`config.mk`:
```
export PLATFORM = ihp-sg13g2
export DESIGN_NAME = alu_mdu
export DESIGN_NICKNAME = d
export VERILOG_FILES = /design/src/rtl/alu_mdu.sv
export SDC_FILE = /design/constraint.sdc
export NUM_CORES = 1
export LEC_CHECK = 0
export ABC_CLOCK_PERIOD_IN_PS = 10800
export BUFFER_PORTS_ARGS = -buffer_cell sg13g2_buf_2
export CAP_MARGIN = 25
export CORE_MARGIN = 22
export CORE_UTILIZATION = 52
export DETAILED_ROUTE_END_ITERATION = 6
export PLACE_DENSITY = 0.65
export SYNTH_ARGS = -nofsm -noshare
export SYNTH_HDL_FRONTEND = slang
export SYNTH_SLANG_ARGS = --single-unit
```
`constraint.sdc`:
```
create_clock -name clk -period 10.8 [get_ports clk]
set_clock_uncertainty 0.1 [all_clocks]
set_input_delay 0.54 -clock clk [delete_from_list [all_inputs] [get_ports clk]]
set_output_delay 0.54 -clock clk [all_outputs]
set_load 0.05 [all_outputs]
```
`src/rtl/alu_mdu.sv`:
```
// Multi-cycle execute unit: single-cycle integer ALU operations plus an
// iterative unsigned shift-add multiplier and restoring divider (Start/Busy/Done).
module alu_mdu #(
   parameter int WIDTH = 32
) (
   input  logic             clk,
   input  logic             rst,
   input  logic             Start,
   input  logic [3:0]       Op,
   input  logic [WIDTH-1:0] A,
   input  logic [WIDTH-1:0] B,
   output logic             Busy,
   output logic             Done,
   output logic [WIDTH-1:0] Result,
   output logic             Carry,
   output logic             OverFlow,
   output logic             Zero,
   output logic             Negative
);
   localparam int CW = $clog2(WIDTH) + 1;
   localparam logic [CW-1:0] LAST = CW'(WIDTH - 1);

   typedef enum logic [1:0] {IDLE, MUL, DIV} state_t;

   state_t             state;
   logic [2*WIDTH-1:0] acc;
   logic [WIDTH-1:0]   opnd;
   logic               hi_sel;
   logic [CW-1:0]      cnt;

   logic               sub;
   logic [WIDTH-1:0]   b_eff;
   logic [WIDTH:0]     sum;
   logic [WIDTH-1:0]   alu_res;
   logic               alu_c;
   logic               alu_v;
   logic               is_mul;
   logic               is_div;

   always_comb begin
      sub     = (Op == 4'b0001);
      b_eff   = sub ? ~B : B;
      sum     = {1'b0, A} + {1'b0, b_eff} + {{WIDTH{1'b0}}, sub};
      alu_res = '0;
      alu_c   = 1'b0;
      alu_v   = 1'b0;
      case (Op)
         4'b0000, 4'b0001: begin
            alu_res = sum[WIDTH-1:0];
            alu_c   = sum[WIDTH];
            alu_v   = (A[WIDTH-1] == b_eff[WIDTH-1]) && (sum[WIDTH-1] != A[WIDTH-1]);
         end
         4'b0010: alu_res = A & B;
         4'b0011: alu_res = A | B;
         4'b0100: alu_res = A ^ B;
         4'b0101: alu_res = {{(WIDTH-1){1'b0}}, ($signed(A) < $signed(B))};
         // DIVU/REMU only take this path when B is zero
         4'b1010: alu_res = '1;
         4'b1011: alu_res = A;
         default: alu_res = '0;
      endcase
      is_mul = (Op == 4'b1000) || (Op == 4'b1001);
      is_div = ((Op == 4'b1010) || (Op == 4'b1011)) && (B != '0);
   end

   // acc holds {partial product, multiplier} or {remainder, dividend/quotient}
   logic [WIDTH:0]     mul_sum;
   logic [WIDTH:0]     div_shift;
   logic [WIDTH:0]     div_diff;
   logic [2*WIDTH-1:0] acc_next;
   logic [WIDTH-1:0]   fin;

   always_comb begin
      mul_sum   = {1'b0, acc[2*WIDTH-1:WIDTH]} + (acc[0] ? {1'b0, opnd} : {(WIDTH+1){1'b0}});
      div_shift = {acc[2*WIDTH-1:WIDTH], acc[WIDTH-1]};
      div_diff  = div_shift - {1'b0, opnd};
      if (state == MUL)
         acc_next = {mul_sum, acc[WIDTH-1:1]};
      else if (!div_diff[WIDTH])
         acc_next = {div_diff[WIDTH-1:0], acc[WIDTH-2:0], 1'b1};
      else
         acc_next = {div_shift[WIDTH-1:0], acc[WIDTH-2:0], 1'b0};
      fin = hi_sel ? acc_next[2*WIDTH-1:WIDTH] : acc_next[WIDTH-1:0];
   end

   always_ff @(posedge clk or negedge rst) begin
      if (!rst) begin
         state    <= IDLE;
         acc      <= '0;
         opnd     <= '0;
         hi_sel   <= 1'b0;
         cnt      <= '0;
         Busy     <= 1'b0;
         Done     <= 1'b0;
         Result   <= '0;
         Carry    <= 1'b0;
         OverFlow <= 1'b0;
         Zero     <= 1'b1;
         Negative <= 1'b0;
      end else begin
         Done <= 1'b0;
         case (state)
            IDLE: begin
               if (Start) begin
                  hi_sel <= Op[0];
                  cnt    <= '0;
                  if (is_mul) begin
                     state <= MUL;
                     Busy  <= 1'b1;
                     acc   <= {{WIDTH{1'b0}}, B};
                     opnd  <= A;
                  end else if (is_div) begin
                     state <= DIV;
                     Busy  <= 1'b1;
                     acc   <= {{WIDTH{1'b0}}, A};
                     opnd  <= B;
                  end else begin
                     Done     <= 1'b1;
                     Result   <= alu_res;
                     Carry    <= alu_c;
                     OverFlow <= alu_v;
                     Zero     <= (alu_res == '0);
                     Negative <= alu_res[WIDTH-1];
                  end
               end
            end
            default: begin
               acc <= acc_next;
               cnt <= cnt + CW'(1);
               if (cnt == LAST) begin
                  state    <= IDLE;
                  Busy     <= 1'b0;
                  Done     <= 1'b1;
                  Result   <= fin;
                  Carry    <= 1'b0;
                  OverFlow <= 1'b0;
                  Zero     <= (fin == '0);
                  Negative <= fin[WIDTH-1];
               end
            end
         endcase
      end
   end
endmodule

```
Word-level counts from Yosys, hierarchy flattened
Cells that the tools add are included.

Flip-flop bits (word level): 143. Input bits: 71. Output and inout port bits: 38. Word-level logic and storage cells: 110.

$add $sub $neg: 5. Magnitude comparators: 1. Equality and inequality tests: 17. Multiplexer cells: 54. Bitwise logic cells: 4. Reductions and logical operators: 17.

Operator list (count): $mux W64 (6); $mux W32 (10); $pmux W32 S7 (1); $add A32 B32 Y33 (2); $logic_not A32 Y1 (2); $add A33 B1 Y33 (1); $sub A33 B32 Y33 (1); $and A32 B32 Y32 (1); $lt A32 B32 Y1 (1); $not A32 Y32 (1); $or A32 B32 Y32 (1); $reduce_bool A32 Y1 (1); $xor A32 B32 Y32 (1); $mux W1 (30); $eq A4 B4 Y1 const B (4); $mux W6 (2); $mux W2 (5); $eq A4 B2 Y1 const B (2); $eq A4 B3 Y1 const B (2); $add A6 B1 Y6 const B (1); $eq A6 B5 Y1 const B (1); $ne A2 B2 Y1 const B (3); $reduce_and A3 Y1 (2); $eq A4 B1 Y1 const B (1); other kinds (12) (16).

Depth between registers and ports, before layout
Gate-level depths: netlist of run 1.

Depth after elaboration: 11. Mapped depth: 28.

Worst setup path after synthesis of run 1
No wires, ideal clock.

Path kind: in2reg. From: input Op[2]. To: register Zero. Setup time: 0.144 ns. Arrival: 3.433 ns. Slack: 7.122 ns. Stages on the path: 27. Path buffers: 8. Cells stage by stage: buf_8 -> nor3_2 -> buf_8 -> nand3b_1 -> buf_4 -> a21o_1 -> a221oi_1 -> buf_4 -> a21o_2 -> a221oi_1 -> buf_4 -> or4_1 -> buf_4 -> a22oi_1 -> o21ai_1 -> a221oi_1 -> buf_2 -> nor3_1 -> nor4_2 -> a21oi_1 -> or3_1 -> buf_4 -> xnor2_1 -> a221oi_1 -> inv_1 -> nor4_2 -> a221oi_1.

Longest elaborated chain between the ends: 10. Elaborated cells on any way between the ends: 26. Those cells by class: 2 x add/sub; 11 x eq/ne; 6 x mux; 7 x reduce/logical.

RTL lines: from (decl) (line 9) `input logic [3:0] Op,`; $eq A4 B1 Y1 (line 41, 47); $mux W32 (line 42) `b_eff = sub ? ~B : B;`; $add A32 B32 Y33 (line 43) `sum = {1'b0, A} + {1'b0, b_eff} + {{WIDTH{1'b0}}, sub};`; $add A33 B1 Y33 (line 43); $pmux W32 S7 (line 47) `case (Op)`; $logic_not A32 Y1 (line 122) `Zero <= (alu_res == '0);`; $mux W1 (line 112) `end else if (is_div) begin`; $mux W1 (line 107) `if (is_mul) begin`; $mux W1 (line 104) `if (Start) begin`; $mux W1 (line 102) `case (state)`; to (signal assigned) (line 122); to (signal assigned) (line 137) `Zero <= (fin == '0);`; to (decl) (line 17) `output logic Zero,`.

Several ways; a longest one is shown, not always the timed one. The select of a mux whose other input is x is not followed. A chain may end at the register's enable or synchronous reset.

Worst setup path after layout of run 1
From: register acc[31]. To: register Zero.

Longest elaborated chain between the ends: 7.

RTL lines: from (decl) (line 26) `logic [2*WIDTH-1:0] acc;`; from (signal assigned) (line 110) `acc <= {{WIDTH{1'b0}}, B};`; from (signal assigned) (line 115) `acc <= {{WIDTH{1'b0}}, A};`; from (signal assigned) (line 128) `acc <= acc_next;`; $sub A33 B32 Y33 (line 76) `div_diff = div_shift - {1'b0, opnd};`; $mux W64 (line 79) `else if (!div_diff[WIDTH])`; $mux W64 * (line 77) `if (state == MUL)`; $mux W32 * (line 83) `fin = hi_sel ? acc_next[2*WIDTH-1:WIDTH] : acc_next[WIDTH-1:0];`; $logic_not A32 Y1 * (line 137); $mux W1 * (line 130) `if (cnt == LAST) begin`; $mux W1 * (line 102).

Mark *: on every way between the ends. The rest lies on a longest branch, timed or not. The select of a mux whose other input is x is not followed.

==> key figures, run 1 <==
Placed design
  • PortBufs: 108
  • DP HPWL: 72900 µm
  • GP Congestion: 0.539

Critical path
  • Crit-path max FO: 8
  • Flop2flop setup slack: 5910 ps
  • Worst r2r path cells: 21
  • FF-to-FF End: Zero$_DFFE_PN1P_
  • Critical path class: flip-flop to flip-flop
  • Most used cell, CP: a221oi_1
  • Startpoint type of the worst setup path: flip-flop
  • Worst path bufs/invs: 2
  • Critical path arrival: 5020 ps
  • Slowest cell on crit path: a221oi_1
  • CP cell instances: nand2b_2 -> o21ai_1 -> a21o_1 -> a221oi_1 -> a221oi_1 -> o21ai_1 -> a221oi_1 -> or3_2 -> a221oi_1 -> o21ai_1 -> nand3_1 -> a221oi_1 -> buf_1 -> buf_1 -> a21oi_2 -> xor2_1 -> a221oi_1 -> and4_1 -> nand4_1 -> nor2_2 -> a221oi_1
  • Critical path depth: 21
  • Crit path launch: acc[31]$_DFFE_PN0P_
  • R2r startpoint: acc[31]$_DFFE_PN0P_
  • Delay-heaviest family, CP: compound AO/OA/AOI/OAI gates
  • Slowest stage delay, CP: 470 ps
  • Worst setup EP type: flip-flop
  • Worst path required time: 10930 ps

Yosys
  • Syn Nets: 2908
  • Most frequent cell after synthesis: o21ai_1
  • Main synth FF type: dfrbpq_1
  • Count of different cell masters after synthesis: 40
  • Synth top cells by count: o21ai_1, buf_1, nand2_1, a21oi_1, nor2_1
  • Cell area after synthesis: 0.0328 mm²
  • Average size of a mapped cell: 11.6 µm²
  • Synth Warn #: 1
  • Post-synth top area share: 21.2%
  • Synth area leader: dfrbpq_1
  • Seq/Total Area, Yosys: 21.2%
  • Post-Syn Instances: 2837
  • FF+latch count, synth: 142
  • Top post-synthesis cells by area: dfrbpq_1, o21ai_1, xnor2_1

Power
  • Leak: 1910 nW
  • Max VDD drop: 2970 µV
  • PnR Total Power: 4.01 mW
  • Pwr Density: 117 mW/mm²

Cells and area
  • Ant. Diodes: 0
  • Layout net count: 2968
  • Area Growth Syn to Fin: 4.35%
  • Share of layout cells above drive strength 1: 6.05%
  • Fillers: 3814

Timing
  • Max-fanout violation count: 1
  • Unrepaired setup endpoints after global routing: false
  • Slew Limit Fails: 0
  • Slew @ Worst Pin: 835 ps
  • Setup violations, final: 0
  • Post-layout min period: 4890 ps
  • Final hold vios: 0
  • Worst hold slack: 186 ps
  • Setup TNS: 0 ps
  • Slew Limit Headroom: 66.7%
  • Max Freq: 205 MHz
  • Period utilization: 45.3%

Floorplan
  • I/O pins: 109
  • Num tapcells: 0
  • Chip width: 295 µm
  • Die area: 0.0872 mm²
  • Initial Util: 52.4%
  • Row cnt: 66
  • Core Box Area: 0.0626 mm²
  • Chip Height: 295 µm

Clock network
  • CTS resizes: 0
  • Clock slew at reported path FFs: 30 ps
  • Maximum buffer depth of the clock tree: 3
  • # Post-CTS Setup Buffers: 0
  • CTS H-Tree Depth: 5
  • Post-CTS Hold Buffers: 0
  • Worst-Skew Late Latency: 380 ps
  • Num CTS Buffers: 49
  • CTS tree: done
  • CTS root buf: buf_8
  • CTS sink cnt: 142

Hold path
  • Hold-critical path depth: 2
  • Min-Delay Endpoint: OverFlow$_DFFE_PN0P_
  • Hold Startpoint: OverFlow$_DFFE_PN0P_
  • HP Class: flip-flop to flip-flop

Route
  • Post-DR wirelength/cell: 30.6 µm
  • Routed wire length: 88900 µm
  • Vias: 20700
  • Metal2 WL: 41500 µm
  • WL Metal4: 6540 µm
  • Initial drt markers: 1640
  • ANT nets after route: 0
  • Pre-antenna DRT Iters: 5
  • Metal3 wire len: 40800 µm
  • DRC viols: 0
  • Vias per inst: 7.13

Run
  • Max_cap viols: 0

GRT
  • Initial antenna violation count: 0
  • First-pass GRT wire length: 135000 µm
  • Vias in the first global route: 19500
  • Grt ovf: 0
  • Tot GR Track Use: 12.9%
  • Largest net degree at the start of global routing: 17

Run status
  • Outcome: complete, but fails checks
  • Violated checks: fanout limit
## sequential cells by signal, indices dropped and copies added (netlist names), 2 cells and up
register / cells
acc: 64
Result: 32
opnd: 32
cnt: 6
state: 2
## per-stage QoR
stage          worst slack [ps]  cell area [µm²]  std cells  util (%)
3_5_place_dp               5960            32700       2846      52.2
5_1_grt                    5530            34300       2909      54.7
4_1_cts                    5930            34300       2909      54.7
2_1_floorplan              7120            32800       2837         -
3_3_place_gp               6130            32700       2846      52.2
6_report                   5910            34300       2909      54.7
## power by group
part           internal, mW  total, mW  switching (mW)
Sequential             1.02       1.20           0.171
Combinational         0.793       2.17            1.38
Clock                 0.443      0.647           0.203
Total                  2.26       4.01            1.75
## per-layer routing
metal	vias to the layer above	share of wire, %	track usage, %
Metal1	9931	-	-
Metal5	-	0.13	0
Metal3	1058	46	20.8
Metal4	16	7.4	0.470
Metal2	9731	47	31.4
## logic make-up after synthesis
family	share of synthesized area (%)
muxes	2.48
and+or+nand+nor	26.2
xor gates and xnor gates	10.5
AOI/OAI and AO/OA	27.5
DFF	21.2
buffers and inverters	12.1
## worst max path at each step
stage,endpoint,slack [ps]
2_1_floorplan,Zero$_DFFE_PN1P_,7120
3_3_place_gp,Zero$_DFFE_PN1P_,6130
3_5_place_dp,Zero$_DFFE_PN1P_,5960
4_1_cts,Zero$_DFFE_PN1P_,5930
5_1_grt,Zero$_DFFE_PN1P_,5530
6_report,Zero$_DFFE_PN1P_,5910
## cell type report
cell class / count / area (µm²) / share of cell area (%)
Clock buffer: 49 / 1500 / 4.39
Sequential cell: 142 / 6960 / 20.3
Timing Repair Buffer: 402 / 3110 / 9.09
Multi-Input combinational cell: 2171 / 21900 / 63.9
Inverter: 131 / 713 / 2.08
Clock inverter: 14 / 76.2 / 0.222
## worst register-to-register path, stage delays in order (launching register included)
cell and delay (ps):
dfrbpq_1 270, nand2b_2 160, o21ai_1 200, a21o_1 170
a221oi_1 130, a221oi_1 380, o21ai_1 210, a221oi_1 250
or3_2 180, a221oi_1 160, o21ai_1 230, nand3_1 200
a221oi_1 470, buf_1 300, buf_1 220, a21oi_2 100
xor2_1 140, a221oi_1 260, and4_1 210, nand4_1 250
nor2_2 90, a221oi_1 80
## cell usage in the layout (no fill, tap or decap), drive strengths merged, types with 9 or more instances in the layout
cell,count
nand2b,56
inv,145
xor2,59
xnor2,178
buf,451
and2,60
nand3,76
nor4,38
nor2,271
or3,11
nand3b,13
nor3,65
a22oi,129
a21oi,276
dfrbpq,142
and4,9
nor2b,41
o21ai,327
nand2,289
a221oi,81
nand4,33
mux2,28
and3,17
a21o,74
or2,24
Power figures use the tool's default switching activity.
==> run 2, diff against run 1 <==
Settings changed: ABC_CLOCK_PERIOD_IN_PS 10800 to 4100, PLACE_DENSITY 0.65 to 0.68.
Clock period 10.8 ns to 4.1 ns, I/O delays scaled along.
==> run 2 against run 1 <==
  * The run still ends with fanout limit unresolved
  * Register-to-register slack worse by 5800 ps
  * Global-route usage down 0.051 points
  * Flip-flop and latch count unchanged
  * Final cell count up 1.9%
  * Maximum frequency up 23%
  * Worst setup slack worse by 5800 ps
  * Sequential share of layout area down 0.26 points
  * Sequential power rose to 2.6 times the previous value
  * Cell area up 1.3%
  * Combinational power rose to 2.7 times the previous value
  * Non-clock buffer count up 54
==> key figures, run 2 (same netlist as run 1, synthesis figures left out) <==
Placed design
  • DP HPWL: 72000 µm
  • Worst slack at placement: 0.447 ps
  • PortBufs: 108
  • Cells after DPL: 2876
  • GP Congestion: 0.545

Cells and area
  • Share of layout cells above drive strength 1: 6.45%
  • Largest regs: acc: 64 flops, Result: 32 flops, opnd: 32 flops
  • Fillers: 3759
  • Largest Register: acc
  • Largest register FFs: 64
  • Most frequent cells in the layout: buf_1, o21ai_1, nand2_1
  • Layout net count: 3022
  • Fin util: 55.4%
  • Area Growth Syn to Fin: 5.74%
  • Commonest non-fill, non-tap cell in the layout: buf_1
  • Ant. Diodes: 0
  • Final non-filler cell total: 2963

Floorplan
  • Chip width: 295 µm
  • Num tapcells: 0
  • Die area: 0.0872 mm²
  • Core Box Area: 0.0626 mm²
  • Initial Util: 52.4%
  • Row cnt: 66
  • Chip Height: 295 µm
  • I/O pins: 109

GRT
  • Vias in the first global route: 19800
  • Initial antenna violation count: 0
  • Tot GR Track Use: 12.8%
  • Largest net degree at the start of global routing: 17
  • First-pass GRT wire length: 135000 µm
  • Grt ovf: 0

Route
  • ANT nets after route: 0
  • Initial drt markers: 1765
  • Post-DR wirelength/cell: 29.9 µm
  • Metal2 WL: 41200 µm
  • Metal3 wire len: 40100 µm
  • Vias per inst: 7.13
  • Vias: 21100
  • WL Metal4: 7180 µm
  • Pre-antenna DRT Iters: 5
  • DRC viols: 0
  • Routed wire length: 88600 µm

Clock network
  • Num CTS Buffers: 49
  • CTS root buf: buf_8
  • Clock slew at reported path FFs: 30 ps
  • CTS H-Tree Depth: 5
  • Maximum buffer depth of the clock tree: 3
  • Worst-Skew Late Latency: 380 ps
  • CTS tree: done
  • CTS sink cnt: 142

Critical path
  • FF-to-FF End: Zero$_DFFE_PN1P_
  • Worst setup EP type: flip-flop
  • Worst path bufs/invs: 5
  • Delay-heaviest family, CP: compound AO/OA/AOI/OAI gates
  • Slowest stage delay, CP: 310 ps
  • Flop2flop setup slack: 130 ps
  • Slowest cell on crit path: a221oi_1
  • Worst r2r path cells: 24
  • Startpoint type of the worst setup path: flip-flop
  • Most used cell, CP: a221oi_1
  • Critical path arrival: 4100 ps
  • Worst path required time: 4240 ps
  • Critical path class: flip-flop to flip-flop
  • CP cell instances: nand2b_2 -> o21ai_1 -> a21o_1 -> a221oi_1 -> a221oi_1 -> buf_2 -> buf_1 -> o21ai_1 -> a221oi_1 -> or3_2 -> a221oi_1 -> buf_1 -> o21ai_1 -> nand3_1 -> a221oi_1 -> buf_4 -> nand2_2 -> buf_1 -> nand2_1 -> xor2_1 -> a221oi_1 -> nor4_2 -> and4_1 -> a221oi_1
  • Critical path depth: 24
  • Crit-path max FO: 8
  • R2r startpoint: opnd[0]$_DFFE_PN0P_

Power
  • Comb pwr share: 54.5%
  • Clock power share: 15.9%
  • Leak: 1890 nW
  • Sw Share: 43.3%
  • Max VDD drop: 22700 µV
  • Int Pwr: 6.07 mW
  • Seq pwr share: 29.6%
  • Pwr Density: 309 mW/mm²
  • PnR Total Power: 10.7 mW
  • Net Sw Power: 4.64 mW

Timing
  • Period utilization: 96.8%
  • Slew Limit Headroom: 78.3%
  • Slew @ Worst Pin: 543 ps
  • Max-fanout violation count: 1
  • Max Freq: 252 MHz
  • Setup violations, final: 0
  • Final hold vios: 0
  • Fin worst setup slack: 133 ps
  • Post-layout min period: 3970 ps
  • Slew Limit Fails: 0

Hold path
  • Hold Startpoint: B[29]
  • HP Class: input port to flip-flop
  • Hold-critical path depth: 3
  • Min-Delay Endpoint: opnd[29]$_DFFE_PN0P_

Run
  • Max_cap viols: 0

Run status
  • Outcome: complete, but fails checks
  • Violated checks: fanout limit
[run 2: cell types whose count changed in the layout (fill, tap and decap cells not counted), sizes merged]
cell,before,now
buf,451,504
dlygate4sd3,0,1
[run 2: power by group through the flow]
stage	Sequential (mW)	Combinational, mW	Clock [mW]
2_1_floorplan	2.99	4.46	0
3_3_place_gp	3.15	5.45	0
3_5_place_dp	3.17	5.56	0
4_1_cts	3.16	5.62	1.70
5_1_grt	3.22	6.36	1.77
6_report	3.17	5.84	1.71
[run 2: how the worst max path moves through the flow]
stage                         from          endpoint
2_1_floorplan  acc[31]$_DFFE_PN0P_  Zero$_DFFE_PN1P_
3_3_place_gp   opnd[0]$_DFFE_PN0P_  Zero$_DFFE_PN1P_
3_5_place_dp   opnd[0]$_DFFE_PN0P_  Zero$_DFFE_PN1P_
4_1_cts        opnd[0]$_DFFE_PN0P_  Zero$_DFFE_PN1P_
5_1_grt        opnd[0]$_DFFE_PN0P_  Zero$_DFFE_PN1P_
6_report       opnd[0]$_DFFE_PN0P_  Zero$_DFFE_PN1P_
[run 2: timing repair]
action	in CTS	in global routing
pin swaps	0	17
setup buffers	0	23
endpoints found under the hold margin	1	0
gates resized for setup	1	5
hold buffers	1	0
endpoints found under the setup margin	1	8
[run 2: area by class of cell]
class / instances / area, µm² / area share, %
Sequential cell: 142 / 6960 / 20.1
Inverter: 131 / 713 / 2.05
Multi-Input combinational cell: 2171 / 21900 / 63.1
Clock inverter: 14 / 76.2 / 0.220
Timing Repair Buffer: 456 / 3550 / 10.2
Clock buffer: 49 / 1500 / 4.33
[run 2: metrics by stage]
stage | area, µm² | hold slack [ps] | TNS, ps
after global routing | 34700 | 45.6 | -135
final | 34700 | 40.0 | 0
after CTS | 34500 | 28.7 | 0
after floorplan | 32800 | 162 | 0
after detailed placement | 32900 | 181 | 0
after global placement | 32900 | 176 | 0
[run 2: per-layer routing]
| layer | GRT usage, % | share of wire [%] |
|---|---|---|
| Metal2 | 31.5 | 47 |
| Metal3 | 20.5 | 45 |
| Metal4 | 0.431 | 8.1 |
| Metal5 | 0 | 0.16 |
[run 2: worst register-to-register path: cells and delay by family (launching register included)]
kind | cells | stage delay, ps
compound gates | 11 | 1820
simple gates | 7 | 920
buf+inv | 5 | 650
flops | 1 | 230
xor+xnor | 1 | 100
==> run 3, diff against run 2 <==
Settings changed: CORE_ASPECT_RATIO from default to 1.75.
==> run 3 against run 2 <==
  * The flow still finishes with violations (fanout limit)
  * Power grew 6.1%
  * Die area up 1.0%
  * Critical path type unchanged
  * Flip-flop and latch count is the same
  * Global-route usage rose by 0.29 points
  * Routed wire length increased by 1.1%
  * Largest power group unchanged
==> key figures, run 3 (same netlist as run 1, synthesis figures left out) <==
Cells and area
  • Layout net count: 3021
  • Largest register FFs: 64
  • Cell area after layout: 0.0355 mm²
  • Ant. Diodes: 0
  • Final non-filler cell total: 2962
  • Most frequent cells in the layout: buf_1, o21ai_1, nand2_1
  • Share of layout cells above drive strength 1: 6.58%
  • Largest regs: acc: 64 flops, Result: 32 flops, opnd: 32 flops
  • Fin util: 56.9%
  • Commonest non-fill, non-tap cell in the layout: buf_1
  • Largest Register: acc
  • Area Growth Syn to Fin: 8.12%
  • Fillers: 3700

Floorplan
  • Chip width: 234 µm
  • Row cnt: 87
  • Chip Height: 376 µm
  • I/O pins: 109
  • Die area: 0.0880 mm²
  • Core Box Area: 0.0624 mm²
  • Num tapcells: 0
  • Initial Util: 52.6%

Critical path
  • Slowest stage delay, CP: 320 ps
  • Slowest cell on crit path: mux2_1
  • Worst setup EP type: flip-flop
  • Startpoint type of the worst setup path: flip-flop
  • Critical path class: flip-flop to flip-flop
  • Worst path bufs/invs: 4
  • Crit-path max FO: 5
  • Most used cell, CP: a221oi_1
  • CP cell instances: nor2b_1 -> o21ai_1 -> a21o_1 -> a221oi_1 -> a221oi_1 -> buf_2 -> buf_1 -> o21ai_1 -> a221oi_1 -> or3_2 -> a221oi_1 -> buf_2 -> nor3_1 -> nor4_2 -> mux2_1 -> nor2_1 -> buf_1 -> nor2_1 -> xnor2_1 -> and2_1 -> nor4_1 -> and4_1 -> a221oi_1
  • Worst path required time: 4160 ps
  • Delay-heaviest family, CP: simple AND/OR/NAND/NOR gates
  • Flop2flop setup slack: 170 ps
  • Critical path arrival: 3990 ps

Timing
  • Slew Limit Fails: 0
  • Fin worst setup slack: 168 ps
  • Max Freq: 254 MHz
  • Setup TNS: 0 ps
  • Slew Limit Headroom: 72.0%
  • Worst hold slack: 64.3 ps
  • Setup violations, final: 0
  • Post-layout min period: 3930 ps
  • Final hold vios: 0
  • Period utilization: 95.9%
  • Slew @ Worst Pin: 701 ps
  • Max-fanout violation count: 1

GRT
  • Busiest grt layer: Metal2
  • Grt ovf: 0
  • Metal3 Track Usage GR: 17.5%
  • Grt Metal2 use: 34.9%
  • Largest net degree at the start of global routing: 17
  • First-pass GRT wire length: 136000 µm
  • Tot GR Track Use: 13.1%
  • Metal4 Usage GRT: 2.06%
  • Vias in the first global route: 19600
  • Initial antenna violation count: 0

Clock network
  • Maximum buffer depth of the clock tree: 3
  • Num CTS Buffers: 49
  • CTS tree: done
  • Worst-Skew Late Latency: 300 ps
  • Clock slew at reported path FFs: 20 ps
  • CTS root buf: buf_16
  • CTS sink cnt: 142
  • CTS H-Tree Depth: 5

Route
  • Initial drt markers: 1882
  • Vias: 21200
  • Post-DR wirelength/cell: 30.2 µm
  • DRC viols: 0
  • ANT nets after route: 0
  • Vias per inst: 7.17
  • Routed wire length: 89500 µm
  • Pre-antenna DRT Iters: 5

Run
  • Max_cap viols: 0

Placed design
  • Cells after DPL: 2888
  • Placement Cell Area: 0.0330 mm²
  • PortBufs: 108
  • Worst slack at placement: 53.7 ps
  • GP Congestion: 0.556
  • DP HPWL: 73800 µm

Hold path
  • HP Class: input port to asynchronous set/reset pin

Run status
  • Outcome: complete, but fails checks
  • Violated checks: fanout limit

Power
  • Leak: 1840 nW
  • Pwr Density: 320 mW/mm²
  • Max VDD drop: 11300 µV
  • PnR Total Power: 11.4 mW
## run 3: changes by cell type in the layout (fill, tap and decap cells not counted)
| cell | delta |
|---|---|
| buf_4 | +2 |
| a21oi_1 | -2 |
| buf_1 | -5 |
| buf_16 | +33 |
| buf_8 | -30 |
| buf_2 | -1 |
| a21oi_2 | +2 |
| dfrbpq_1 | +2 |
| dfrbpq_2 | -2 |
## run 3: per-layer routing
| metal | wire length (µm) | share of wire [%] |
|---|---|---|
| Metal5 | 80 | 0.089 |
| Metal2 | 44800 | 50 |
| Metal4 | 10400 | 12 |
| Metal3 | 34300 | 38 |
## run 3: layout make-up
class | instances | area, µm² | area share [%]
repair buffers | 455 | 3600 | 10.1
clock buffers | 49 | 2220 | 6.26
inverters | 131 | 713 | 2.01
clock inverters | 14 | 76.2 | 0.215
flip-flops and latches | 142 | 6960 | 19.6
multi-input cells | 2171 | 21900 | 61.8
## run 3: worst register-to-register path, stage delays in order (launching register included)
cell and delay (ps):
dfrbpq_1 210, nor2b_1 120, o21ai_1 130, a21o_1 140
a221oi_1 180, a221oi_1 120, buf_2 120, buf_1 100
o21ai_1 130, a221oi_1 90, or3_2 240, a221oi_1 160
buf_2 130, nor3_1 70, nor4_2 270, mux2_1 320
nor2_1 150, buf_1 190, nor2_1 70, xnor2_1 110
and2_1 100, nor4_1 240, and4_1 240, a221oi_1 80
## run 3: power by group
part           internal [mW]  switching [mW]  total, mW
combinational           2.21            3.61       5.82
sequential              2.70           0.474       3.18
clock                   1.74           0.624       2.36
## run 3: final timing paths
kind / depth (start not counted) / to / from
worst max-delay path: 23 / Zero$_DFFE_PN1P_ / acc[32]$_DFFE_PN0P_
worst min-delay path: 1 / opnd[8]$_DFFE_PN0P_ / rst
worst max register to register: 23 / Zero$_DFFE_PN1P_ / acc[32]$_DFFE_PN0P_
worst min register to register: 2 / Result[26]$_DFFE_PN0P_ / Result[26]$_DFFE_PN0P_
max in group asynchronous: 6 / opnd[26]$_DFFE_PN0P_ / rst
min in group clk: 3 / opnd[12]$_DFFE_PN0P_ / A[12]
## run 3: repair_timing
action | 4_1_cts | 5_1_grt
hold buffers | 0 | 1
setup buffers | 0 | 10
resized for setup | 0 | 5
endpoints found under the hold margin | 0 | 1
endpoints found under the setup margin | 0 | 2
